`src/rtl/fibo_dp_arbiter.sv`:
```
// Two-requester datapath arbiter: the Fibonacci sequencer and the host port share one datapath.
// Optional grant timeout is enabled by defining FIBO_ARB_TIMEOUT_EN.
module fibo_dp_arbiter #(
    parameter int unsigned TIMEOUT_CYC = 16
) (
    input  logic        clk,
    input  logic        rst_n,
    input  logic        req0,
    input  logic        req1,
    input  logic [10:0] ctrl0_i,
    input  logic [10:0] ctrl1_i,
    input  logic        zero_flag,
    output logic        gnt0,
    output logic        gnt1,
    output logic [2:0]  alu_opcode,
    output logic [1:0]  rd_addr1,
    output logic [1:0]  rd_addr2,
    output logic [1:0]  wrt_addr,
    output logic        wrt_en,
    output logic        load_data,
    output logic        zero_flag0,
    output logic        zero_flag1,
    output logic        busy,
    output logic        timeout
);

    localparam int unsigned CTRL_W = 11;
    localparam int unsigned CNT_W  = 8;

    if (TIMEOUT_CYC < 2 || TIMEOUT_CYC > 255) begin : g_bad_timeout
        $error("fibo_dp_arbiter: TIMEOUT_CYC must be in 2..255");
    end

    typedef enum logic [1:0] {
        IDLE = 2'd0,
        G0   = 2'd1,
        G1   = 2'd2
    } state_t;

    state_t state;
    state_t state_nxt;
    logic   last_gnt;

`ifdef FIBO_ARB_TIMEOUT_EN
    localparam logic [CNT_W-1:0] EXPIRE_CNT = CNT_W'(TIMEOUT_CYC - 1);

    logic [CNT_W-1:0] cnt;
    logic             expired;
    logic             force_sw;
    logic             timeout_q;

    // Threshold is ">=" so a requester arriving late in a long grant still waits at most one more cycle.
    assign expired = (cnt >= EXPIRE_CNT);
`endif

    // Next-state: release hands over directly, ties go to the requester not served last.
    always_comb begin
        state_nxt = state;
`ifdef FIBO_ARB_TIMEOUT_EN
        force_sw  = 1'b0;
`endif
        unique case (state)
            IDLE: begin
                if (req0 && req1) begin
                    state_nxt = last_gnt ? G0 : G1;
                end else if (req0) begin
                    state_nxt = G0;
                end else if (req1) begin
                    state_nxt = G1;
                end
            end
            G0: begin
                if (!req0) begin
                    state_nxt = req1 ? G1 : IDLE;
                end
`ifdef FIBO_ARB_TIMEOUT_EN
                else if (req1 && expired) begin
                    state_nxt = G1;
                    force_sw  = 1'b1;
                end
`endif
            end
            G1: begin
                if (!req1) begin
                    state_nxt = req0 ? G0 : IDLE;
                end
`ifdef FIBO_ARB_TIMEOUT_EN
                else if (req0 && expired) begin
                    state_nxt = G0;
                    force_sw  = 1'b1;
                end
`endif
            end
            default: state_nxt = IDLE;
        endcase
    end

    // State register and round-robin pointer, which follows every grant entry.
    always_ff @(posedge clk) begin
        if (!rst_n) begin
            state    <= IDLE;
            last_gnt <= 1'b1;
        end else begin
            state <= state_nxt;
            if (state_nxt == G0 && state != G0) begin
                last_gnt <= 1'b0;
            end else if (state_nxt == G1 && state != G1) begin
                last_gnt <= 1'b1;
            end
        end
    end

`ifdef FIBO_ARB_TIMEOUT_EN
    // Grant-length counter: zero on the entry cycle, saturates so it never wraps back under the limit.
    always_ff @(posedge clk) begin
        if (!rst_n) begin
            cnt       <= '0;
            timeout_q <= 1'b0;
        end else begin
            timeout_q <= force_sw;
            if (state_nxt != state) begin
                cnt <= '0;
            end else if (state != IDLE && cnt != {CNT_W{1'b1}}) begin
                cnt <= cnt + CNT_W'(1);
            end
        end
    end

    assign timeout = timeout_q;
`else
    assign timeout = 1'b0;
`endif

    logic [CTRL_W-1:0] ctrl_sel;

    // Only the granted requester's controls reach the datapath; idle drives a no-op.
    always_comb begin
        ctrl_sel = '0;
        unique case (state)
            G0:      ctrl_sel = ctrl0_i;
            G1:      ctrl_sel = ctrl1_i;
            default: ctrl_sel = '0;
        endcase
    end

    assign {alu_opcode, rd_addr1, rd_addr2, wrt_addr, wrt_en, load_data} = ctrl_sel;

    assign gnt0       = (state == G0);
    assign gnt1       = (state == G1);
    assign busy       = gnt0 | gnt1;
    assign zero_flag0 = zero_flag & gnt0;
    assign zero_flag1 = zero_flag & gnt1;

endmodule

```
`config.mk`:
```
export PLATFORM = ihp-sg13g2
export DESIGN_NAME = fibo_dp_arbiter
export DESIGN_NICKNAME = d
export VERILOG_FILES = /design/src/rtl/fibo_dp_arbiter.sv
export SDC_FILE = /design/constraint.sdc
export NUM_CORES = 1
export LEC_CHECK = 0
export BUFFER_PORTS_ARGS = -buffer_cell sg13g2_buf_1
export CORE_AREA = 18 18 81 84
export CTS_CLUSTER_DIAMETER = 120
export DETAILED_ROUTE_END_ITERATION = 10
export DIE_AREA = 0 0 99 102
export PLACE_DENSITY = 0.37
export SYNTH_ARGS = -nofsm -noshare
export SYNTH_HDL_FRONTEND = slang
export SYNTH_SLANG_ARGS = --single-unit
```
`constraint.sdc`:
```
create_clock -name clk -period 0.9 [get_ports clk]
set_input_delay 0.27 -clock clk [delete_from_list [all_inputs] [get_ports clk]]
set_output_delay 0.27 -clock clk [all_outputs]
set_load 0.03 [all_outputs]
```
==> results.md, run 1 <==
- The flow ran to the end, but the final reports show violations.
- The checks that failed: negative setup slack.
- STA classifies the critical path startpoint as a register.
- The relative contribution of the clock network to total power is 18.8%.
- After layout, the worst setup slack is -0.184 ns.
- The share of cells above drive strength 1 is between 30% and 40%.
- The clock network latency to the later pin of the worst-skew pair is between 0.1 and 0.15 ns.
- Buffers inserted during clock tree synthesis total 3.
- In this run the number of H-tree levels came out at 1.
- The shortest period the worst path allows is 1.08 ns.
- The fraction of the core area covered by cells at the end of the flow is a little under a third.
- The startpoint of the worst hold path is req0.
- The placeable core region is ~4000 um^2.
- 0 antenna diodes ended up in the layout.
- The initial antenna violation count is 0.
- The number of I/O port buffers is 42.
- The post-detailed-route via-to-cell ratio is between 4 and 5.
- Yosys attributes the largest share of cell area to sg13g2_dfrbpq_1, sg13g2_a22oi_1, sg13g2_inv_1.
- The fraction of power spent switching nets is 30.4%.
- The detail route stage leaves a number of antenna-violating nets equal to 0.
- The cell area after synthesis is slightly below 600 um^2.
- The accumulated negative setup slack is -2.19 ns.
- The post-synthesis area per instance is about 12 um^2.
- The CTS tree is done.
- Of the post-synthesis cell area, the dominant cell type holds 25.4%.
- The highest achievable clock rate is around 920 MHz.
- The first-pass GRT wire length is 3.53 mm.
- Summed over all instances, the cell type with the most area after synthesis is sg13g2_dfrbpq_1.
- The number of nets in the finished design is ~130.
- The part of the power in registers is around a third.
- The floorplan step defined a die boundary enclosing between 10000 and 15000 um^2.
- The area growth from synthesis to layout is 119%.
- The transition time at the pin with the least slew margin is 0.132 ns.
- During I/O placement, the number of pins put on the boundary was 44.
- The internal power of the cells totals 0.000417 W.
- The largest individual stage delay along the critical path comes from the cell sg13g2_dfrbpq_2.
- The synthesized design contains 3 register bits.
- By count the netlist is led by sg13g2_a22oi_1, sg13g2_inv_1, sg13g2_a21oi_1, sg13g2_dfrbpq_1.
- The share of synthesized area occupied by flip-flops and latches is 25.4%.
- The net load switching power is roughly 0.00018 W.
- The number of different library cells in the post-synthesis netlist is 17.
- The starting density of the core is 14.4%.
- The number of clock sinks is 3.
- Traced cell by cell, the critical path runs through nor2b_2 -> buf_2 -> a22oi_1 -> inv_2 -> buf_8.
- The required time reported for the critical path endpoint is 0.63 ns.
- The clock root buffer is sg13g2_buf_2.
- In the global route stage, overall resource usage came out at 3.33%.
- Across the run, the number of max-cap violations was 0.
- The largest single stage delay on the critical path is approximately 0.2 ns.
- The number of instances in the synthesized netlist is 49.
- The remaining global-route overflow is 0.
- The most critical setup path has its startpoint at state[1]$_SDFF_PN0_.
- The longest clock path from root to sink contains 2 buffers.
- The critical path class is register to primary output.
- The number of max-fanout violations in the final report came to 0.
- STA classifies the critical path endpoint as a primary output.
- The number of endpoints with negative hold slack in the final report is 0.
- Fill cells in the final layout number 278.
- The sum of net half-perimeters after detailed placement is 1.89 mm.
- The final critical path takes up 120% of the cycle.
- The via count of the first global-routing pass was 483.
- For this run, the number of Yosys warnings is 1.
- The startpoint identified for the worst register-to-register timing path is state[0]$_SDFF_PN0_.
- The die is 102 um tall.
- The analysis attributes to cell leakage a power of 185 nW.
- For this run, design rule violations remaining after detail routing come to 0.
- The peak fanout along the critical path is 5.
- The part of the total power dissipated in combinational logic is between 40 and 50%.
- The clock transition time at the flip-flop clock pins of the worst setup and hold paths is 0.03 ns.
- The routed design has 2.50 mm of wire.
- The arrival time at the worst endpoint is 0.81 ns.
- The total count of max-transition violations in the final report is 0.
- The number of buffers inserted by hold repair at cts is 0.
- Setup violations remaining at the end of the flow were counted as 16.
- Setup repair after global routing could not meet its margin everywhere.
- Hold timing on the final database bottoms out at a slack of ~0.3 ns.
- The routed length per placed instance is about 24 um.
- The number of design-rule violations left by the first detailed-router iteration is 20.
- The routed via count is 489.
- The power density over the cells is 472 nW/um^2.
- The inserted tap cell count is 0.
- Among all flip-flop cells after synthesis, the most frequent one is sg13g2_dfrbpq_1.
- The post-route clock skew is around 0.0053 ns.
- The headroom to the max-slew limit is 94.7%.
- IR analysis of the VDD net gives a maximum drop of approximately 0.004 V.
- The floorplan has 17 rows.
- The maximum number of pins on one net before global-route repair is 6.
- In this run the horizontal extent of the chip is 99 um.
- The detailed-router iteration count before antenna repair is 4.
- The placer's final routability congestion estimate is 0.472.
- The tightest min-delay check is of the input pin to register type.
## repair_timing
| action | in CTS | in global routing |
|---|---|---|
| endpoints found under the setup margin | 16 | 16 |
| hold endpoints to repair | 0 | 0 |
| setup buffers | 1 | 2 |
| pin swaps | 10 | 0 |
| gates resized for setup | 48 | 4 |
## per-layer routing
metal / up-vias / track usage (%) / routed length, um
Metal3: 6 / 5.24 / 1100
Metal2: 212 / 8.37 / 1370
Metal5: - / 0 / 0
Metal4: 0 / 0 / 27
Metal1: 271 / - / -
## cell families after synthesis
| logic type | after synthesis | share of synthesized area (%) |
|---|---|---|
| flops | 3 | 25.4 |
| other cells | 2 | 2.51 |
| compound gates | 17 | 30.4 |
| simple gates | 12 | 21.0 |
| buf+inv | 15 | 20.7 |
## layout make-up
cell class	instances	area, um^2	share of cell area [%]
Clock buffer	3	27.2	2.14
Sequential cell	3	151	11.9
Multi-Input combinational cell	29	301	23.7
Clock inverter	1	5.44	0.429
Tie cell	4	29.0	2.29
Timing Repair Buffer	53	679	53.4
Inverter	12	78.0	6.14
## path summary, 6_finish.rpt
check / end / slack (ns) / depth (start not counted)
setup reg to reg: state[1]$_SDFF_PN0_ / 0.20 / 4
hold / removal: state[0]$_SDFF_PN0_ / 0.31 / 3
setup / recovery: rd_addr1[1] / -0.18 / 5
hold reg to reg: last_gnt$_SDFFE_PN1P_ / 0.35 / 2
## critical path: cells and delay by family (launching register included)
kind            cells  cell delay, ns
buf+inv             3            0.26
simple gates        1            0.13
flops               1            0.20
compound gates      1            0.10
## stage by stage
stage	instances	area, um^2	setup WS, ns	power, W
after floorplan	51	611	-0.000286	0.000320
after global placement	98	929	-0.0704	0.000383
after detailed placement	98	929	-0.0729	0.000383
after CTS	103	1220	-0.163	0.000581
after global routing	105	1270	-0.247	0.000636
final	105	1270	-0.184	0.000599
## placed cells by master, fill, tap and decap left out, drive strengths merged
| master | count |
|---|---|
| buf | 56 |
| inv | 13 |
| a22oi | 12 |
| nor2b | 4 |
| a21oi | 3 |
| tiehi | 3 |
| or2 | 3 |
| dfrbpq | 3 |
| and2 | 2 |
| o21ai | 2 |
| and3 | 1 |
| nand2b | 1 |
| nand2 | 1 |
| tielo | 1 |
## sequential cells by signal (all words and copies together), names as in the netlist
register and count:
state 2, last_gnt 1
## power groups by stage
stage               combinational, W  sequential [W]  clock [W]
floorplan                   0.000123        0.000198          0
global placement            0.000186        0.000197          0
detailed placement          0.000186        0.000197          0
CTS                         0.000269        0.000196   0.000117
global route                0.000308        0.000197   0.000131
finish                      0.000290        0.000196   0.000113
Note: power is estimated with default switching activity, not from simulation.
==> inputs of run 2 (changes only) <==
CORE_AREA = 35 35 98 101   (was 18 18 81 84)
DIE_AREA = 0 0 133 136   (was 0 0 99 102)
MAX_ROUTING_LAYER = Metal4   (was unset)
==> run 2 against run 1 <==
Net effect:
- the run still ends with negative setup slack unresolved
- setup slack worse by 0.0049 ns
- combinational power grew 4%
- power grew 1.9%
- first-iteration DRC count rose by 15%
- worst hold slack better by 0.010 ns
- via count grew 1.0%
- clock power about the same
- sequential share of layout area shrank 0.38 points
- critical endpoint unchanged
- largest cell class unchanged
==> results.md, run 2 (synthesized netlist as in run 1, its figures left out) <==
- Critical path cell sequence: buf_2 -> nor2b_2 -> buf_2 -> a22oi_1 -> inv_2 -> buf_8 (was nor2b_2 -> buf_2 -> a22oi_1 -> inv_2 -> buf_8).
- The Metal2 wire length is 1.48 mm (was 1.37 mm).
- The kind of capture point of the worst setup path is a primary output (unchanged).
- The area of the multi-input gates was 301 um^2 (unchanged).
- The critical path class is register to primary output (unchanged).
- The starting density of the core is 15.2% (was 14.4%).
- The routed length per placed instance came to 30.6 um (was 23.8 um).
- The register cell area after layout is 151 um^2 (unchanged).
- The placement row count came to 16 (was 17).
- The fraction of the core area covered by cells at the end of the flow was 34.5% (was 31.7%).
- The leakage component of the power is 169 nW (was 185 nW).
- The detailed-router iteration count before antenna repair is 4 (unchanged).
- The number of design-rule violations left by the first detailed-router iteration is 23 (was 20).
- The post-route clock skew is 0.00548 ns (was 0.00525 ns).
- The most frequent standard cell in the layout excluding fill and tap cells is sg13g2_buf_1 (unchanged).
- The number of I/O port buffers is 42 (unchanged).
- The clock transition time at the flip-flop clock pins of the worst setup and hold paths is 0.03 ns (about the same).
- Top library cells by usage in the layout, fill and taps aside: sg13g2_buf_1, sg13g2_buf_8, sg13g2_a22oi_1 (unchanged).
- Failing checks: negative setup slack (unchanged).
- The number of fill cells is 266 (was 278).
- Largest regs: state x2, last_gnt x1 (unchanged).
- The wire length on Metal3 is 1.74 mm (was 1.10 mm).
- The number of buffers inserted by hold repair at cts is 0 (unchanged).
- The maximum number of pins on one net before global-route repair is 6 (unchanged).
- The period utilization is 121% (was 120%).
- The placeable core region is 3800 um^2 (was 4010 um^2).
- The number of nets in the finished design is 133 (unchanged).
- The area growth from synthesis to final layout is 127% (was 119%).
- The part of the total power dissipated in combinational logic came to 49.3% (was 48.5%).
- The family with the most delay on the worst path is buffers and inverters (unchanged).
- The vertical die dimension was 136 um (was 102 um).
- The required time reported for the critical path endpoint came to 0.63 ns (about the same).
- The inserted tap cell count was 0 (unchanged).
- The buffer levels on the longest clock path is 2 (unchanged).
- The number of endpoints with negative hold slack in the final report is 0 (unchanged).
- The first-pass GRT wire length was 4.26 mm (was 3.53 mm).
- The post-detailed-route via-to-cell ratio is 4.70 (was 4.66).
- The placer's final routability congestion estimate came to 0.691 (was 0.472).
- The via count of the first global-routing pass is 511 (was 483).
- The peak fanout along the critical path came to 4 (was 5).
- The depth of the CTS H-tree is 1 (unchanged).
- The worst hold slack after final layout is 0.316 ns (was 0.306 ns).
- The path length in cells of the critical path was 6 (was 5).
- The number of max-fanout violations in the final report came to 0 (unchanged).
- The total count of max-transition violations in the final report is 0 (unchanged).
- The worst-case vdd ir drop is 0.00357 V (was 0.00395 V).
- The clock network latency to the later pin of the worst-skew pair came to 0.14 ns (about the same).
- The cell depth of the worst min-delay path came to 3 (unchanged).
- Status: complete, but fails checks (unchanged).
- The total routed wirelength is 3.22 mm (was 2.50 mm).
- The worst-path cell with the longest stage delay is sg13g2_dfrbpq_2 (unchanged).
- The number of nets with antenna violations after routing was 0 (unchanged).
- The class of the tightest hold or removal check is input pin to register (unchanged).
- The die width is 133 um (was 99 um).
- The clock root buffer was sg13g2_buf_2 (unchanged).
- The cell type with the highest occurrence count on the critical path is sg13g2_buf_2.
- The highest achievable clock rate is 918 MHz (was 922 MHz).
- The number of clock sinks came to 3 (unchanged).
- The total design power is 0.000610 W (was 0.000599 W).
- The CTS tree is done (unchanged).
- The routed via count is 494 (was 489).
- The number of flip-flops in the largest register is 2 (unchanged).
- The critical path's largest stage delay came to 0.18 ns (was 0.20 ns).
- The initial antenna violation count is 0 (unchanged).
- The final worst setup slack came to -0.189 ns (was -0.184 ns).
- Setup repair after global routing missed its margin: true (unchanged).
- The internal power is 0.000424 W (was 0.000417 W).
- The remaining global-route overflow is 0 (unchanged).
- The number of clock buffers inserted by TritonCTS is 3 (unchanged).
- The accumulated negative setup slack came to -2.43 ns (was -2.19 ns).
- The count of buffering cells on the critical path with inverters included came to 4 (was 3).
- The relative contribution of the clock network to total power came to 18.6% (was 18.8%).
- The number of top-level design ports is 44 (unchanged).
- The power density over the cells is 465 nW/um^2 (was 472 nW/um^2).
- The global-route total usage across every layer is 3.25% (was 3.33%).
- The number of failing setup endpoints in the final timing report came to 16 (unchanged).
- The fraction of power spent switching nets is 30.5% (was 30.4%).
- The part of the power in registers is 32.1% (was 32.7%).
- The reported max-cap violation count is 0 (unchanged).
- The arrival time at the worst endpoint is 0.82 ns (was 0.81 ns).
- The number of antenna repair diodes is 0 (unchanged).
- The number of DRC violations after detailed routing is 0 (unchanged).
- The launching element type of the critical path is a register (unchanged).
- The transition time at the pin with the least slew margin is 0.120 ns (was 0.132 ns).
- The net load switching power came to 0.000186 W (was 0.000182 W).
- The register ranked first by flip-flop count is state (unchanged).
- The Metal4 wire length is 0 um (was 27 um).
- The number of cell instances on the worst register-to-register path was 5 (was 4).
- The total die area is 18100 um^2 (was 10100 um^2).
- The sum of net half-perimeters after detailed placement is 2.73 mm (was 1.89 mm).
- The share of cells above drive strength 1 is 41.9% (was 39.0%).
- The headroom to the max-slew limit is 95.2% (was 94.7%).
- The shortest period the worst path allows is 1.09 ns (was 1.08 ns).
-- run 2: cell types whose count changed in the layout (fill, tap and decap cells not counted) --
cell           before  now
sg13g2_buf_1       30   29
sg13g2_buf_16       0    1
sg13g2_inv_1        6    4
sg13g2_inv_2        7    9
-- run 2: power groups by stage --
stage / clock network [W] / registers (W) / logic (W)
4_1_cts: 0.000116 / 0.000195 / 0.000276
2_1_floorplan: 0 / 0.000198 / 0.000123
5_1_grt: 0.000123 / 0.000196 / 0.000319
3_3_place_gp: 0 / 0.000196 / 0.000193
6_report: 0.000114 / 0.000196 / 0.000301
3_5_place_dp: 0 / 0.000196 / 0.000193
-- run 2: routing by layer --
layer / track usage [%] / up-vias / part of all wire (%)
Metal1: - / 272 / -
Metal2: 4.64 / 222 / 46
Metal3: 4.69 / 0 / 54
Metal4: 0 / 0 / 0
Metal5: - / - / 0
-- run 2: what timing repair did --
item                       4_1_cts  5_1_grt
pin swaps                       13        0
setup endpoints to repair       16       16
gates resized for setup         48        9
gates cloned                     0        0
setup buffers                    1        1
-- run 2: layout make-up --
type | count | share of cell area (%)
flip-flops and latches | 3 | 11.5
tie cells | 4 | 2.21
multi-input cells | 29 | 23.0
repair buffers | 53 | 54.6
clock inverters | 1 | 0.415
clock buffers | 3 | 2.07
inverters | 12 | 6.22
-- run 2: worst paths after layout --
kind,end,from,slack (ns)
worst max-delay path,rd_addr1[1],state[0]$_SDFF_PN0_,-0.19
worst min-delay path,state[0]$_SDFF_PN0_,req0,0.32
worst max register to register,last_gnt$_SDFFE_PN1P_,state[0]$_SDFF_PN0_,0.20
worst min register to register,last_gnt$_SDFFE_PN1P_,last_gnt$_SDFFE_PN1P_,0.36
-- run 2: through the flow --
stage / cell area (um^2) / worst slack (ns) / std cells
after CTS: 1220 / -0.155 / 104
after floorplan: 611 / -0.000286 / 51
after detailed placement: 936 / -0.0687 / 99
final: 1310 / -0.189 / 105
after global routing: 1310 / -0.224 / 105
after global placement: 936 / -0.0759 / 99
-- run 2: tightest hold or removal path: cells and delay by family --
family / cells / cell delay, ns
buffers and inverters: 1 / 0.06
AND/OR/NAND/NOR: 1 / 0.05
AO/OA/AOI/OAI: 1 / 0.04
==> inputs of run 3 (changes only) <==
==> constraint.sdc (replaced) <==
create_clock -name clk -period 0.9 [get_ports clk]
set_input_delay 0 -clock clk [delete_from_list [all_inputs] [get_ports clk]]
set_output_delay 0 -clock clk [all_outputs]
set_load 0.03 [all_outputs]
==> run 3 against run 2 <==
Net effect:
- the run now ends clean
- routed wire length shrank 9.8%
- clock skew grew 0.00097 ns
- sequential cell count is the same
- clock power is essentially flat
- global-route usage shrank 0.30 points
- clock-buffer cell count is the same
- largest power group is now registers
==> results.md, run 3 (synthesized netlist as in run 1, its figures left out) <==
- The number of nets with antenna violations after routing was 0 (unchanged).
- The shortest period the worst path allows is 0.837 ns (was 1.09 ns).
- The Metal2 wire length is 1.14 mm (was 1.48 mm).
- The post-route clock skew is 0.00645 ns (was 0.00548 ns).
- The reported max-cap violation count is 0 (unchanged).
- The kind of capture point of the worst setup path is a primary output (unchanged).
- The part of the power in registers is 38.5% (was 32.1%).
- The leakage component of the power is 179 nW (was 169 nW).
- The sum of net half-perimeters after detailed placement is 2.61 mm (was 2.73 mm).
- The placeable core region was 3800 um^2 (unchanged).
- The fraction of power spent switching nets was 33.2% (was 30.5%).
- The number of design-rule violations left by the first detailed-router iteration is 10 (was 23).
- The post-detailed-route via-to-cell ratio came to 4.82 (was 4.70).
- The required time reported for the critical path endpoint is 0.90 ns (was 0.63 ns).
- The number of DRC violations after detailed routing is 0 (unchanged).
- The number of buffers inserted by hold repair at cts is 0 (unchanged).
- The arrival time at the worst endpoint is 0.84 ns (was 0.82 ns).
- The maximum number of pins on one net before global-route repair was 6 (unchanged).
- The number of clock buffers inserted by TritonCTS is 3 (unchanged).
- The remaining global-route overflow was 0 (unchanged).
- The worst-path cell with the longest stage delay is sg13g2_dfrbpq_2 (unchanged).
- The critical path's largest stage delay is 0.21 ns (was 0.18 ns).
- The CTS tree is done (unchanged).
- The detailed-router iteration count before antenna repair is 4 (unchanged).
- The first-pass GRT wire length is 3.74 mm (was 4.26 mm).
- The family with the most delay on the worst path is buffers and inverters (unchanged).
- The placer's final routability congestion estimate is 0.708 (was 0.691).
- The Metal4 wire length came to 11 um (was 0 um).
- The launching element type of the critical path is a register (unchanged).
- The period utilization is 93.0% (was 121%).
- The global-route total usage across every layer is 2.95% (was 3.25%).
- The final design area excluding fillers is 976 um^2 (was 1310 um^2).
- The depth of the CTS H-tree is 1 (unchanged).
- The vertical die dimension is 136 um (unchanged).
- The number of clock sinks was 3 (unchanged).
- The die width is 133 um (unchanged).
- The number of endpoints with negative hold slack in the final report came to 0 (unchanged).
- The internal power was 0.000341 W (was 0.000424 W).
- The relative contribution of the clock network to total power is 22.9% (was 18.6%).
- Top library cells by usage in the layout, fill and taps aside: sg13g2_buf_1, sg13g2_buf_2, sg13g2_inv_1 (was sg13g2_buf_1, sg13g2_buf_8, sg13g2_a22oi_1).
- Critical path cell sequence: nor2b_2 -> buf_1 -> a22oi_1 -> inv_1 -> buf_2 (was buf_2 -> nor2b_2 -> buf_2 -> a22oi_1 -> inv_2 -> buf_8).
- The buffer levels on the longest clock path is 2 (unchanged).
- Setup repair after global routing missed its margin: false (was true).
- The count of buffering cells on the critical path with inverters included is 3 (was 4).
- The inserted tap cell count is 0 (unchanged).
- The starting density of the core was 15.2% (unchanged).
- The most frequent standard cell in the layout excluding fill and tap cells is sg13g2_buf_1 (unchanged).
- The class of the tightest hold or removal check is input pin to register (unchanged).
- The transition time at the pin with the least slew margin is 0.149 ns (was 0.120 ns).
- The number of fill cells was 283 (was 266).
- Largest regs: state x2, last_gnt x1 (unchanged).
- The number of max-fanout violations in the final report is 0 (unchanged).
- The total routed wirelength is 2.90 mm (was 3.22 mm).
- The number of nets in the finished design came to 130 (was 133).
- The initial antenna violation count came to 0 (unchanged).
- The peak fanout along the critical path is 5 (was 4).
- The wire length on Metal3 is 1.75 mm (was 1.74 mm).
- The via count of the first global-routing pass came to 505 (was 511).
- The clock transition time at the flip-flop clock pins of the worst setup and hold paths is 0.03 ns (about the same).
- The placement row count is 16 (unchanged).
- The placed cell area was 884 um^2 (was 936 um^2).
- The number of flip-flops in the largest register is 2 (unchanged).
- The net load switching power came to 0.000169 W (was 0.000186 W).
- The clock root buffer was sg13g2_buf_2 (unchanged).
- The number of antenna repair diodes is 0 (unchanged).
- The worst-case vdd ir drop was 0.00471 V (was 0.00357 V).
- The register ranked first by flip-flop count is state (unchanged).
- The routed via count came to 492 (was 494).
- The part of the total power dissipated in combinational logic is 38.6% (was 49.3%).
- The power density over the cells is 523 nW/um^2 (was 465 nW/um^2).
- The routed length per placed instance was 28.5 um (was 30.6 um).
- The number of top-level design ports came to 44 (unchanged).
- The number of I/O port buffers is 42 (unchanged).
- The critical path class is register to primary output (unchanged).
- The highest achievable clock rate is 1190 MHz (was 918 MHz).
- The number of failing setup endpoints in the final timing report was 0 (was 16).
- The total die area is 18100 um^2 (unchanged).
- The headroom to the max-slew limit was 94.1% (was 95.2%).
- Status: completed (was complete, but fails checks).
- The accumulated negative setup slack is 0 ns (was -2.43 ns).
- The total design power is 0.000511 W (was 0.000610 W).
- The share of cells above drive strength 1 was 26.5% (was 41.9%).
- The clock network latency to the later pin of the worst-skew pair is 0.14 ns (about the same).
- The total count of max-transition violations in the final report is 0 (unchanged).
- The area growth from synthesis to final layout came to 68.7% (was 127%).
-- run 3: timing repair --
item	CTS	global route
pin swaps	0	0
gates resized for setup	9	10
setup buffers	2	1
hold endpoints to repair	0	0
endpoints found under the setup margin	10	14
-- run 3: path summary, 6_finish.rpt --
path	endpoint	startpoint	slack [ns]	cells after the start
max	alu_opcode[1]	state[1]$_SDFF_PN0_	0.06	5
min	last_gnt$_SDFFE_PN1P_	rst_n	0.04	2
max reg2reg	state[1]$_SDFF_PN0_	state[0]$_SDFF_PN0_	0.25	3
min reg2reg	last_gnt$_SDFFE_PN1P_	last_gnt$_SDFFE_PN1P_	0.35	2
-- run 3: area by class of cell --
cell class | instances | area (um^2) | area share [%]
clock buffers | 3 | 27.2 | 2.79
clock inverters | 1 | 5.44 | 0.558
flip-flops and latches | 3 | 151 | 15.4
tie cells | 4 | 29.0 | 2.97
repair buffers | 50 | 401 | 41.1
multi-input cells | 29 | 298 | 30.5
inverters | 12 | 65.3 | 6.69
-- run 3: metrics by stage --
stage	instances	hold WS [ns]	setup WS [ns]	util, %
after CTS	101	0.0385	0.000532	24.9
final	102	0.0392	0.0627	25.7
after detailed placement	95	0.183	0.0901	23.2
after global routing	102	0.0341	0.00320	25.7
after global placement	95	0.186	0.106	23.2
after floorplan	51	0.0790	0.201	-
-- run 3: layer usage --
metal,vias up,share of wire (%),GRT usage (%)
Metal1,265,-,-
Metal2,225,39,3.73
Metal3,2,60,4.63
Metal4,0,0.38,0
Metal5,-,0,-
-- run 3: power groups by stage --
stage          logic, W  registers (W)  clock network, W
3_5_place_dp   0.000180       0.000197                 0
5_1_grt        0.000212       0.000198          0.000130
6_report       0.000197       0.000197          0.000117
4_1_cts        0.000189       0.000195          0.000117
3_3_place_gp   0.000184       0.000197                 0
2_1_floorplan  0.000119       0.000197                 0
